==> src/rtl/nibble_serial_adder_pkg.sv <==
// nibble_serial_adder_pkg: shared state encoding and slice width for the nibble-serial adder
package nibble_serial_adder_pkg;
  typedef enum logic [1:0] {IDLE, RUN, DONE} nsa_state_t;
  localparam int NIBBLE_W = 4;
endpackage

==> src/rtl/nibble_add4.sv <==
// nibble_add4: combinational 4-bit adder slice
module nibble_add4
  import nibble_serial_adder_pkg::*;
(
  input  logic [NIBBLE_W-1:0] a,
  input  logic [NIBBLE_W-1:0] b,
  input  logic                ci,
  output logic [NIBBLE_W-1:0] s,
  output logic                co
);
  assign {co, s} = a + b + {{NIBBLE_W{1'b0}}, ci};
endmodule

==> src/rtl/nibble_serial_adder.sv <==
// nibble_serial_adder: wide adder reusing one 4-bit slice, one nibble per clock, LSB first
// Optional signed-overflow output enabled by NIBBLE_SERIAL_ADDER_OVF_EN
module nibble_serial_adder
  import nibble_serial_adder_pkg::*;
#(
  parameter int WIDTH = 16
) (
  input  logic             clk,
  input  logic             rst,
  input  logic             in_valid,
  output logic             in_ready,
  input  logic [WIDTH-1:0] a,
  input  logic [WIDTH-1:0] b,
  input  logic             cin,
  output logic             out_valid,
  input  logic             out_ready,
  output logic [WIDTH-1:0] sum,
  output logic             cout
`ifdef NIBBLE_SERIAL_ADDER_OVF_EN
  ,
  output logic             ovf
`endif
);
  localparam int NIB = WIDTH / NIBBLE_W;
  localparam int IW = NIB > 1 ? $clog2(NIB) : 1;
  nsa_state_t st, nst;
  logic [IW-1:0] idx;
  logic [WIDTH-1:0] ra, rb;
  logic c, co, last;
  logic [NIBBLE_W-1:0] na, nb, s;
  assign na = NIBBLE_W'(ra >> (idx * NIBBLE_W));
  assign nb = NIBBLE_W'(rb >> (idx * NIBBLE_W));
  assign last = idx == IW'(NIB - 1);
  assign in_ready = st == IDLE;
  assign out_valid = st == DONE;
  nibble_add4 u_add (.a(na), .b(nb), .ci(c), .s(s), .co(co));
  always_comb begin
    nst = st;
    nst = st == IDLE ? (in_valid ? RUN : IDLE) :
          st == RUN  ? (last ? DONE : RUN) :
                       (out_ready ? IDLE : DONE);
  end
  always_ff @(posedge clk or posedge rst)
    if (rst) st <= IDLE;
    else st <= nst;
  // sum is cleared on accept so each nibble can simply be OR-ed into place
  always_ff @(posedge clk or posedge rst) begin
    if (rst) begin
      ra <= '0;
      rb <= '0;
      c <= 1'b0;
      idx <= '0;
      sum <= '0;
      cout <= 1'b0;
`ifdef NIBBLE_SERIAL_ADDER_OVF_EN
      ovf <= 1'b0;
`endif
    end else if (st == IDLE && in_valid) begin
      ra <= a;
      rb <= b;
      c <= cin;
      idx <= '0;
      sum <= '0;
    end else if (st == RUN) begin
      sum <= sum | (WIDTH'(s) << (idx * NIBBLE_W));
      c <= co;
      idx <= last ? idx : idx + 1'b1;
      if (last) cout <= co;
`ifdef NIBBLE_SERIAL_ADDER_OVF_EN
      if (last) ovf <= (ra[WIDTH-1] == rb[WIDTH-1]) && (s[NIBBLE_W-1] != ra[WIDTH-1]);
`endif
    end
  end
endmodule
==> config.mk <==
export PLATFORM = ihp-sg13g2
export DESIGN_NAME = nibble_serial_adder
export DESIGN_NICKNAME = d
export VERILOG_FILES = /design/src/rtl/nibble_serial_adder_pkg.sv /design/src/rtl/nibble_add4.sv /design/src/rtl/nibble_serial_adder.sv
export SDC_FILE = /design/constraint.sdc
export NUM_CORES = 1
export LEC_CHECK = 0
export BUFFER_PORTS_ARGS = -buffer_cell sg13g2_buf_2
export CAP_MARGIN = 25
export CORE_MARGIN = 20
export CORE_UTILIZATION = 59
export DETAILED_ROUTE_END_ITERATION = 12
export PLACE_DENSITY_LB_ADDON = 0.25
export REMOVE_ABC_BUFFERS = 1
export SETUP_SLACK_MARGIN = 0.02
export SLEW_MARGIN = 40
export SYNTH_ARGS = -nofsm -noshare
export SYNTH_HDL_FRONTEND = slang
export SYNTH_SLANG_ARGS = --single-unit
==> constraint.sdc <==
create_clock -name clk -period 3.5 [get_ports clk]
set_clock_uncertainty 0.2 [all_clocks]
set_input_delay 0.35 -clock clk [delete_from_list [all_inputs] [get_ports clk]]
set_output_delay 0.35 -clock clk [all_outputs]
set_load 0.03 [all_outputs]
==> metrics.md, run 1 <==
| Metric | Value |
|---|---|
| Nets@finish | `324` |
| Vias | `1772` |
| Synth top cells by count | `dfrbpq_1 (54), mux2_1 (32), o21ai_1 (21)` |
| Inserted Clock Buffers | `9` |
| Setup slack at placement | `1610 ps` |
| Core Area | `7340 sq um` |
| Final hold slack | `86.5 ps` |
| Flop2flop setup slack | `1600 ps` |
| Synth unique cells | `27` |
| MaxCap Viol Count | `0` |
| Initial antenna violation count | `0` |
| Number of setup buffers added after CTS | `0` |
| Flops & latches, synth | `54` |
| Hold-fix buffers, CTS | `0` |
| Most common cell in the synthesized netlist | `dfrbpq_1` |
| GRT Util Overall | `6.36%` |
| Final setup margin | `1600 ps` |
| Tapcells | `0` |
| DRC viols | `0` |
| Hold Crit Class | `flip-flop to flip-flop` |
| Die Y | `129 microns` |
| I/O pin count | `56` |
| Worst-skew pair later-pin latency | `230 ps` |
| Clk buf depth | `2` |
| Slew @ Worst Pin | `358 ps` |
| Startpoint types | `flip-flop` |
| Worst-path fanout max | `8` |
| Slew Limit Fails | `0` |
| Crit path launch | `idx[0]$_DFFE_PP0P_` |
| Root Driver | `buf_4` |
| DR iter-0 viols | `58` |
| Number of buffer and inverter stages on the critical path | `1` |
| First-pass GRT wire length | `11500 microns` |
| H-tree levels | `3` |
| Critical Path Stages | `7` |
| Largest net degree at the start of global routing | `9` |
| Kind of critical path | `flip-flop to flip-flop` |
| Main area contributors after synthesis | `dfrbpq_1 (57%), mux2_1 (13%), mux4_1 (6.6%)` |
| Die area | `16500 sq um` |
| RR Endpoint | `sum[11]$_DFFE_PP0P_` |
| WP data arrival | `1800 ps` |
| Minimum clock period | `1900 ps` |
| Status | `finished clean` |
| Crit path max-delay family | `compound AO/OA/AOI/OAI gates` |
| Worst-path clk slew | `50 ps` |
| Resize count post-CTS | `0` |
| Starting Density | `63.0%` |
| Syn avg cell area | `21.8 sq um` |
| Final period util | `54.4%` |
| CTS Sinks | `54` |
| Overflow after GRT | `0` |
| Crit-path max cell delay | `380 ps` |
| Reg2reg start | `idx[0]$_DFFE_PP0P_` |
| Hpwl dp | `5960 microns` |
| CTS tree | `built` |
| CP required | `3400 ps` |
| Placed insts | `276` |
| Drt via density | `6.17` |
| Setup TNS | `0 ps` |
| Ant diodes | `0` |
| Routed Antenna Nets | `0` |
| Rel. slew slack | `85.7%` |
| Crit-path slowest cell | `mux4_1` |
| Fin. Hold Viols | `0` |
| Cell mode on critical path | `o21ai_1` |
| Largest area contributor in the netlist | `dfrbpq_1` |
| Worst r2r path cells | `7` |
| Post-Syn Area | `4620 sq um` |
| Rows | `22` |
| Post-synthesis sequential area ratio | `57.2%` |
| Gate Count Post-Synth | `212` |
| Worst-path cell chain | `buf_1 -> mux4_1 -> nor2_2 -> o21ai_1 -> a221oi_1 -> a22oi_1 -> o21ai_1` |
| Area growth syn-to-layout | `14.0%` |
| Final Setup Violations | `0` |
| Post-synth top area share | `57.2%` |
| IO buf count | `55` |
| Unrepaired setup endpoints after global routing | `false` |
| Vias in the first global route | `1813` |
| Worst Setup End Kind | `flip-flop` |
| Die X | `129 microns` |
| DR WL/cell | `25.9 microns` |
| Max-fanout violation count | `0` |
| Fillers | `319` |
| Non-Filler Instances | `287` |
| Primary FF master, synth | `dfrbpq_1` |
| Crit path capture | `sum[11]$_DFFE_PP0P_` |
| Fmax | `525 MHz` |
| Synth warn | `1` |
| GP Congestion | `0.515` |
| Drt first pass iters | `4` |
| Share of cells above drive strength 1 | `23.0%` |
| Post-Route WL | `7430 microns` |
how the worst min path moves through the flow:
| stage | start | depth (start not counted) | endpoint |
|---|---|---|---|
| 3_3_place_gp | sum[1]$_DFFE_PP0P_ | 2 | sum[1]$_DFFE_PP0P_ |
| 5_1_grt | out_ready | 2 | st[1]$_DFF_PP0_ |
| 4_1_cts | out_ready | 2 | st[1]$_DFF_PP0_ |
| 3_5_place_dp | sum[9]$_DFFE_PP0P_ | 2 | sum[9]$_DFFE_PP0P_ |
| 2_1_floorplan | ra[4]$_DFFE_PP0P_ | 1 | ra[4]$_DFFE_PP0P_ |
| 6_report | sum[9]$_DFFE_PP0P_ | 2 | sum[9]$_DFFE_PP0P_ |
flip-flops by register name, summed over array words and instances, names as in the netlist:
signal and cells:
ra 16, sum 16, st 2, c 1, cout 1, rb 16, idx 2
layout by cell type, fill, tap and decap left out, types with 4 or more instances in the layout:
master / synthesis / layout
inv_1: 11 / 13
xnor2_1: 4 / 4
a22oi_1: 8 / 8
mux2_1: 32 / 32
nor2_1: 13 / 13
mux4_1: 8 / 8
buf_4: 0 / 9
o21ai_1: 21 / 21
dfrbpq_1: 54 / 54
nand2_1: 18 / 18
buf_1: 7 / 20
buf_2: 2 / 55
a21oi_1: 6 / 6
cell type report:
| cell class | instances | area [sq um] | share of cell area, % |
|---|---|---|---|
| multi-input cells | 136 | 1780 | 33.8 |
| flip-flops and latches | 54 | 2650 | 50.2 |
| clock inverters | 2 | 10.9 | 0.206 |
| clock buffers | 9 | 131 | 2.48 |
| repair buffers | 75 | 644 | 12.2 |
| inverters | 11 | 59.9 | 1.14 |
metal layers:
metal	up-vias	GRT usage (%)	wire length [microns]
Metal3	42	10.2	3370
Metal2	782	15.8	3920
Metal4	2	0.173	137
Metal5	-	0	2
Metal1	946	-	-
through the flow:
stage | util [%] | cell area [sq um]
6_report | 71.8 | 5270
5_1_grt | 71.8 | 5270
4_1_cts | 71.8 | 5270
3_5_place_dp | 69.9 | 5130
3_3_place_gp | 69.9 | 5130
2_1_floorplan | - | 4490
cell families after synthesis:
kind of cell    after synthesis  synth area share [%]
simple gates                 49                  8.55
mux                          40                  19.1
xor+xnor                      7                  2.20
compound gates               40                  8.62
flops                        54                  57.2
buf+inv                      22                  4.28
tightest hold or removal path: stages (launching register included):
cell and delay, ps:
dfrbpq_1 180, nand2_1 40, o21ai_1 40
Power of run 1 is not shown: default switching activity piles up to over one toggle a cycle in this logic, so the estimate is an artifact.
==> inputs of run 2 (changes only) <==
--- a/config.mk
+++ b/config.mk
@@ -5,10 +5,11 @@
 export SDC_FILE = /design/constraint.sdc
 export NUM_CORES = 1
 export LEC_CHECK = 0
+export ABC_AREA = 1
 export BUFFER_PORTS_ARGS = -buffer_cell sg13g2_buf_2
 export CAP_MARGIN = 25
 export CORE_MARGIN = 20
-export CORE_UTILIZATION = 59
+export CORE_UTILIZATION = 55
 export DETAILED_ROUTE_END_ITERATION = 12
 export PLACE_DENSITY_LB_ADDON = 0.25
 export REMOVE_ABC_BUFFERS = 1
==> constraint.sdc (replaced) <==
create_clock -name clk -period 1.98 [get_ports clk]
set_clock_uncertainty 0.2 [all_clocks]
set_input_delay 0.198 -clock clk [delete_from_list [all_inputs] [get_ports clk]]
set_output_delay 0.198 -clock clk [all_outputs]
set_load 0.03 [all_outputs]
==> run 2 against run 1 <==
Compared with the run above: routed wire length is 12% higher; hold slack got worse by 38 ps; synthesized area is 0.20% higher; sequential cell count is the same; critical endpoint is now sum[15]$_DFFE_PP0P_; largest cell class unchanged.
==> metrics.md, run 2 <==
| Metric | Value |
|---|---|
| Largest area contributor in the netlist | `dfrbpq_1` |
| Hpwl dp | `6170 microns` |
| Primary FF master, synth | `dfrbpq_1` |
| Unrepaired setup endpoints after global routing | `false` |
| Fin. Hold Viols | `0` |
| Kind of critical path | `flip-flop to flip-flop` |
| H-tree levels | `3` |
| Worst Setup End Kind | `flip-flop` |
| Final period util | `85.8%` |
| MaxCap Viol Count | `0` |
| Standby leakage power | `178 nW` |
| Post-Syn Area | `4630 sq um` |
| Post-synth top area share | `57.1%` |
| Synth unique cells | `23` |
| Commonest non-fill, non-tap cell in the layout | `buf_2` |
| Max-fanout violation count | `0` |
| GR Util Metal2 | `17.7%` |
| Slew Limit Fails | `0` |
| Largest registers | `ra: 16 flops, rb: 16 flops, sum: 16 flops` |
| Main area contributors after synthesis | `dfrbpq_1 (57%), mux2_1 (8.2%), nand2_1 (6.1%)` |
| Die Y | `132 microns` |
| Ant diodes | `0` |
| Most frequent cells in the layout | `buf_2 (58), dfrbpq_1 (54), nand2_1 (39)` |
| Flops & latches, synth | `54` |
| Rows | `23` |
| I/O pin count | `56` |
| Routed Antenna Nets | `0` |
| Gate Count Post-Synth | `258` |
| GP Congestion | `0.507` |
| Minimum clock period | `1700 ps` |
| Synth top cells by count | `dfrbpq_1 (54), nand2_1 (39), inv_1 (26)` |
| Root Driver | `buf_4` |
| Area growth syn-to-layout | `26.5%` |
| Status | `finished clean` |
| First-pass GRT wire length | `13200 microns` |
| WP data arrival | `1600 ps` |
| GRT Util Overall | `6.89%` |
| DR WL/cell | `22.5 microns` |
| Post-Route WL | `8330 microns` |
| Die X | `132 microns` |
| Setup TNS | `0 ps` |
| Final setup margin | `282 ps` |
| DRC viols | `0` |
| Fmax | `589 MHz` |
| Drt via density | `5.46` |
| Gr busiest metal | `Metal2` |
| Share of cells above drive strength 1 | `23.2%` |
| Syn avg cell area | `18.0 sq um` |
| Clk buf depth | `2` |
| Nets@finish | `408` |
| CTS tree | `built` |
| Vias | `2025` |
| GRT Metal4 Usage | `0.405%` |
| Worst-skew pair later-pin latency | `240 ps` |
| DR iter-0 viols | `75` |
| Vias in the first global route | `2109` |
| Startpoint types | `flip-flop` |
| Inserted Clock Buffers | `9` |
| Slew @ Worst Pin | `244 ps` |
| Setup slack at placement | `300 ps` |
| Final Core Density | `73.9%` |
| Core Area | `7930 sq um` |
| Max IR drop VDD | `20.6 mV` |
| Metal3 GRT Util | `10.4%` |
| Drt first pass iters | `4` |
| Pwr dens | `790 nW/um^2` |
| CP required | `1880 ps` |
| Tapcells | `0` |
| Starting Density | `58.4%` |
| Initial antenna violation count | `0` |
| Final Setup Violations | `0` |
| Die area | `17400 sq um` |
| Worst-path fanout max | `8` |
| Synth warn | `1` |
| Rel. slew slack | `90.3%` |
| Largest net degree at the start of global routing | `9` |
| Most common cell in the synthesized netlist | `dfrbpq_1` |
| CTS Sinks | `54` |
| Post-synthesis sequential area ratio | `57.1%` |
| Overflow after GRT | `0` |
| IO buf count | `55` |
| Hold Crit Class | `input port to asynchronous set/reset pin` |
| Worst-path clk slew | `40 ps` |
run 2: power breakdown:
group | total [mW] | switching (mW) | internal, mW
sequential | 2.33 | 0.168 | 2.16
combinational | 1.92 | 1.13 | 0.785
clock | 0.384 | 0.214 | 0.170
run 2: what timing repair did:
item                      CTS  global route
hold endpoints to repair   35             0
hold buffers               35             0
setup buffers               0             0
resized for setup           0             0
run 2: final timing paths:
path,slack (ps),startpoint,cells past startpoint,endpoint
max,280,idx[0]$_DFFE_PP0P_,10,sum[15]$_DFFE_PP0P_
min,50,rst,2,ra[8]$_DFFE_PP0P_
max reg2reg,280,idx[0]$_DFFE_PP0P_,10,sum[15]$_DFFE_PP0P_
min reg2reg,90,sum[4]$_DFFE_PP0P_,2,sum[4]$_DFFE_PP0P_
max in group asynchronous,1010,rst,4,ra[5]$_DFFE_PP0P_
min in group clk,90,sum[4]$_DFFE_PP0P_,2,sum[4]$_DFFE_PP0P_
run 2: layer usage:
layer | vias up | wire (microns)
Metal4 | 2 | 283
Metal2 | 875 | 4410
Metal1 | 1106 | -
Metal3 | 42 | 3610
Metal5 | - | 35
run 2: critical path: stages (launching register included):
cell and delay (ps):
dfrbpq_1 250, buf_2 170, buf_1 130, o21ai_1 120, a21oi_1 60, a221oi_1 150, xor2_1 190, nand3_1 130
nand2_2 70, inv_2 40, o21ai_1 60
run 2: area by class of cell:
| cell class | count | area (sq um) |
|---|---|---|
| sequential | 54 | 2650 |
| clock inverter | 2 | 10.9 |
| clock buffer | 9 | 131 |
| inverter | 31 | 196 |
| timing repair buffer | 111 | 1230 |
| multi-input combinational | 164 | 1650 |
| fill | 326 | 2070 |
run 2: kinds of logic (layout without fill, tap and decap cells):
family / count (synthesis) / count (layout) / synth area share, %
AND/OR/NAND/NOR: 89 / 89 / 15.5
flip-flops: 54 / 54 / 57.1
AO/OA/AOI/OAI: 48 / 48 / 10.1
buffers and inverters: 40 / 153 / 7.28
multiplexers: 21 / 21 / 8.22
XOR/XNOR: 6 / 6 / 1.88
run 2: stage by stage:
step | cells | total power [mW] | hold WS [ps] | instance area (sq um)
after floorplan | 249 | 3.77 | 68.8 | 4490
after global placement | 325 | 4.18 | 80.8 | 5150
after detailed placement | 325 | 4.23 | 81.0 | 5150
after CTS | 371 | 4.66 | 30.9 | 5860
after global routing | 371 | 4.92 | 23.0 | 5860
final | 371 | 4.63 | 48.3 | 5860
No activity file was read; power rests on OpenSTA's default activity.
==> inputs of run 3 (changes only) <==
==> constraint.sdc (replaced) <==
create_clock -name clk -period 1.98 [get_ports clk]
set_clock_uncertainty 0.2 [all_clocks]
set_input_delay 0.099 -clock clk [delete_from_list [all_inputs] [get_ports clk]]
set_output_delay 0.099 -clock clk [all_outputs]
set_load 0.03 [all_outputs]
==> run 3 against run 2 <==
Compared with the run above: sequential cell count unchanged; power grew 0.46%; sequential power barely moved; clock-buffer cell count unchanged; critical path type unchanged; largest cell class unchanged; largest power group unchanged; highest routed layer is now Metal4.
==> metrics.md, run 3 (same netlist as run 2, synthesis figures left out) <==
| Metric | Value |
|---|---|
| Final Setup Violations | `0` |
| Hold Crit Start | `sum[1]$_DFFE_PP0P_` |
| Fillers | `346` |
| Standby leakage power | `173 nW` |
| GRT Util Overall | `6.76%` |
| Status | `finished clean` |
| Dpl cell area | `5160 sq um` |
| Startpoint types | `flip-flop` |
| Clock power frac | `8.3%` |
| CTS tree | `built` |
| Post-Route WL | `8260 microns` |
| Tapcells | `0` |
| Clk buf depth | `2` |
| DRC viols | `0` |
| Largest net degree at the start of global routing | `9` |
| P_int | `3.12 mW` |
| Starting Density | `58.4%` |
| DR iter-0 viols | `89` |
| Final period util | `86.5%` |
| Vias | `2031` |
| Inserted Clock Buffers | `9` |
| Slew Limit Fails | `0` |
| MaxCap Viol Count | `0` |
| Sw Ratio | `33.0%` |
| WP data arrival | `1610 ps` |
| I/O pin count | `56` |
| Vias in the first global route | `2146` |
| Crit path launch | `idx[0]$_DFFE_PP0P_` |
| Drt first pass iters | `4` |
| Fin. Hold Viols | `0` |
| Initial antenna violation count | `0` |
| Ant diodes | `0` |
| Fmax | `584 MHz` |
| Drt via density | `5.43` |
| Max IR drop VDD | `9.07 mV` |
| Cell depth of the worst hold path | `2` |
| Unrepaired setup endpoints after global routing | `false` |
| Reg power frac | `50.1%` |
| Placed insts | `327` |
| DR WL/cell | `22.1 microns` |
| Root Driver | `buf_4` |
| Hold Crit Class | `flip-flop to flip-flop` |
| Worst-path fanout max | `8` |
| Core Area | `7930 sq um` |
| RR Endpoint | `sum[7]$_DFFE_PP0P_` |
| Hpwl dp | `6300 microns` |
| Routed Antenna Nets | `0` |
| Kind of critical path | `flip-flop to flip-flop` |
| Overflow after GRT | `0` |
| H-tree levels | `3` |
| Minimum clock period | `1710 ps` |
| IO buf count | `55` |
| Area growth syn-to-layout | `27.1%` |
| Slew @ Worst Pin | `230 ps` |
| Rows | `23` |
| Most frequent cells in the layout | `buf_2 (56), dfrbpq_1 (54), nand2_1 (39)` |
| Worst Setup End Kind | `flip-flop` |
| Share of cells above drive strength 1 | `22.5%` |
| Commonest non-fill, non-tap cell in the layout | `buf_2` |
| Reg2reg start | `idx[0]$_DFFE_PP0P_` |
| Worst-path clk slew | `50 ps` |
| Largest registers | `ra: 16 flops, rb: 16 flops, sum: 16 flops` |
| Flop2flop setup slack | `270 ps` |
| Nets@finish | `411` |
| CTS Sinks | `54` |
| Worst r2r path cells | `15` |
| Pwr dens | `790 nW/um^2` |
| Number of setup buffers added after CTS | `0` |
| Die Y | `132 microns` |
| WHS Endpoint | `sum[1]$_DFFE_PP0P_` |
| Die X | `132 microns` |
| Finished Cell Area | `5890 sq um` |
| Non-Filler Instances | `374` |
| First-pass GRT wire length | `13300 microns` |
| Worst-skew pair later-pin latency | `230 ps` |
| Max-fanout violation count | `0` |
| Net Switching | `1.54 mW` |
| CP required | `1880 ps` |
| Rel. slew slack | `90.8%` |
| Die area | `17400 sq um` |
| Logic pwr share | `41.6%` |
| GP Congestion | `0.496` |
[run 3: how the worst max path moves through the flow]
stage / slack [ps] / endpoint
after floorplan: -230 / c$_DFFE_PP0P_
after global placement: 350 / sum[15]$_DFFE_PP0P_
after detailed placement: 270 / sum[7]$_DFFE_PP0P_
after CTS: 250 / sum[7]$_DFFE_PP0P_
after global routing: 100 / sum[7]$_DFFE_PP0P_
final: 270 / sum[7]$_DFFE_PP0P_
[run 3: layout make-up]
class	instances	area, sq um	share of cell area (%)
sequential	54	2650	44.9
multi-input combinational	164	1650	28.0
timing repair buffer	114	1260	21.3
inverter	31	196	3.33
clock buffer	9	131	2.22
clock inverter	2	10.9	0.185
[run 3: power groups by stage]
stage	clock network, mW	registers (mW)	logic [mW]
finish	0.388	2.33	1.93
global route	0.431	2.37	2.15
CTS	0.399	2.34	1.94
detailed placement	0	2.36	1.89
global placement	0	2.35	1.84
floorplan	0	2.42	1.34
[run 3: critical path, stage by stage, from the launching register on]
cell,delay [ps]
dfrbpq_1,270
buf_2,190
inv_8,50
nand2_1,50
nor2b_1,40
nor2_1,80
nand2_2,70
nor2_2,70
o21ai_1,100
nand2_1,60
nand2_2,70
nand2_2,50
nand3_1,90
nand2_2,70
inv_2,40
o21ai_1,80
[run 3: timing repair]
item / in CTS / in global routing
resized for setup: 0 / 0
hold buffers: 36 / 0
hold endpoints to repair: 40 / 0
[run 3: routing by layer]
| metal | vias up | routed length [microns] | share of wire (%) | track usage [%] |
|---|---|---|---|---|
| Metal3 | 30 | 3600 | 44 | 10.3 |
| Metal4 | 0 | 158 | 1.9 | 0 |
| Metal5 | - | 0 | 0 | 0 |
| Metal2 | 889 | 4500 | 54 | 17.6 |
| Metal1 | 1112 | - | - | - |
[run 3: metrics by stage]
| step | util [%] | setup WS [ps] | hold slack [ps] | setup TNS, ps | total power [mW] |
|---|---|---|---|---|---|
| finish | 74.3 | 268 | 94.0 | 0 | 4.65 |
| global route | 74.3 | 103 | 113 | 0 | 4.95 |
| CTS | 74.3 | 255 | 97.3 | 0 | 4.68 |
| detailed placement | 65.1 | 271 | 52.4 | 0 | 4.25 |
| global placement | 65.1 | 346 | 37.0 | 0 | 4.19 |
| floorplan | - | -231 | -27.2 | -5420 | 3.77 |
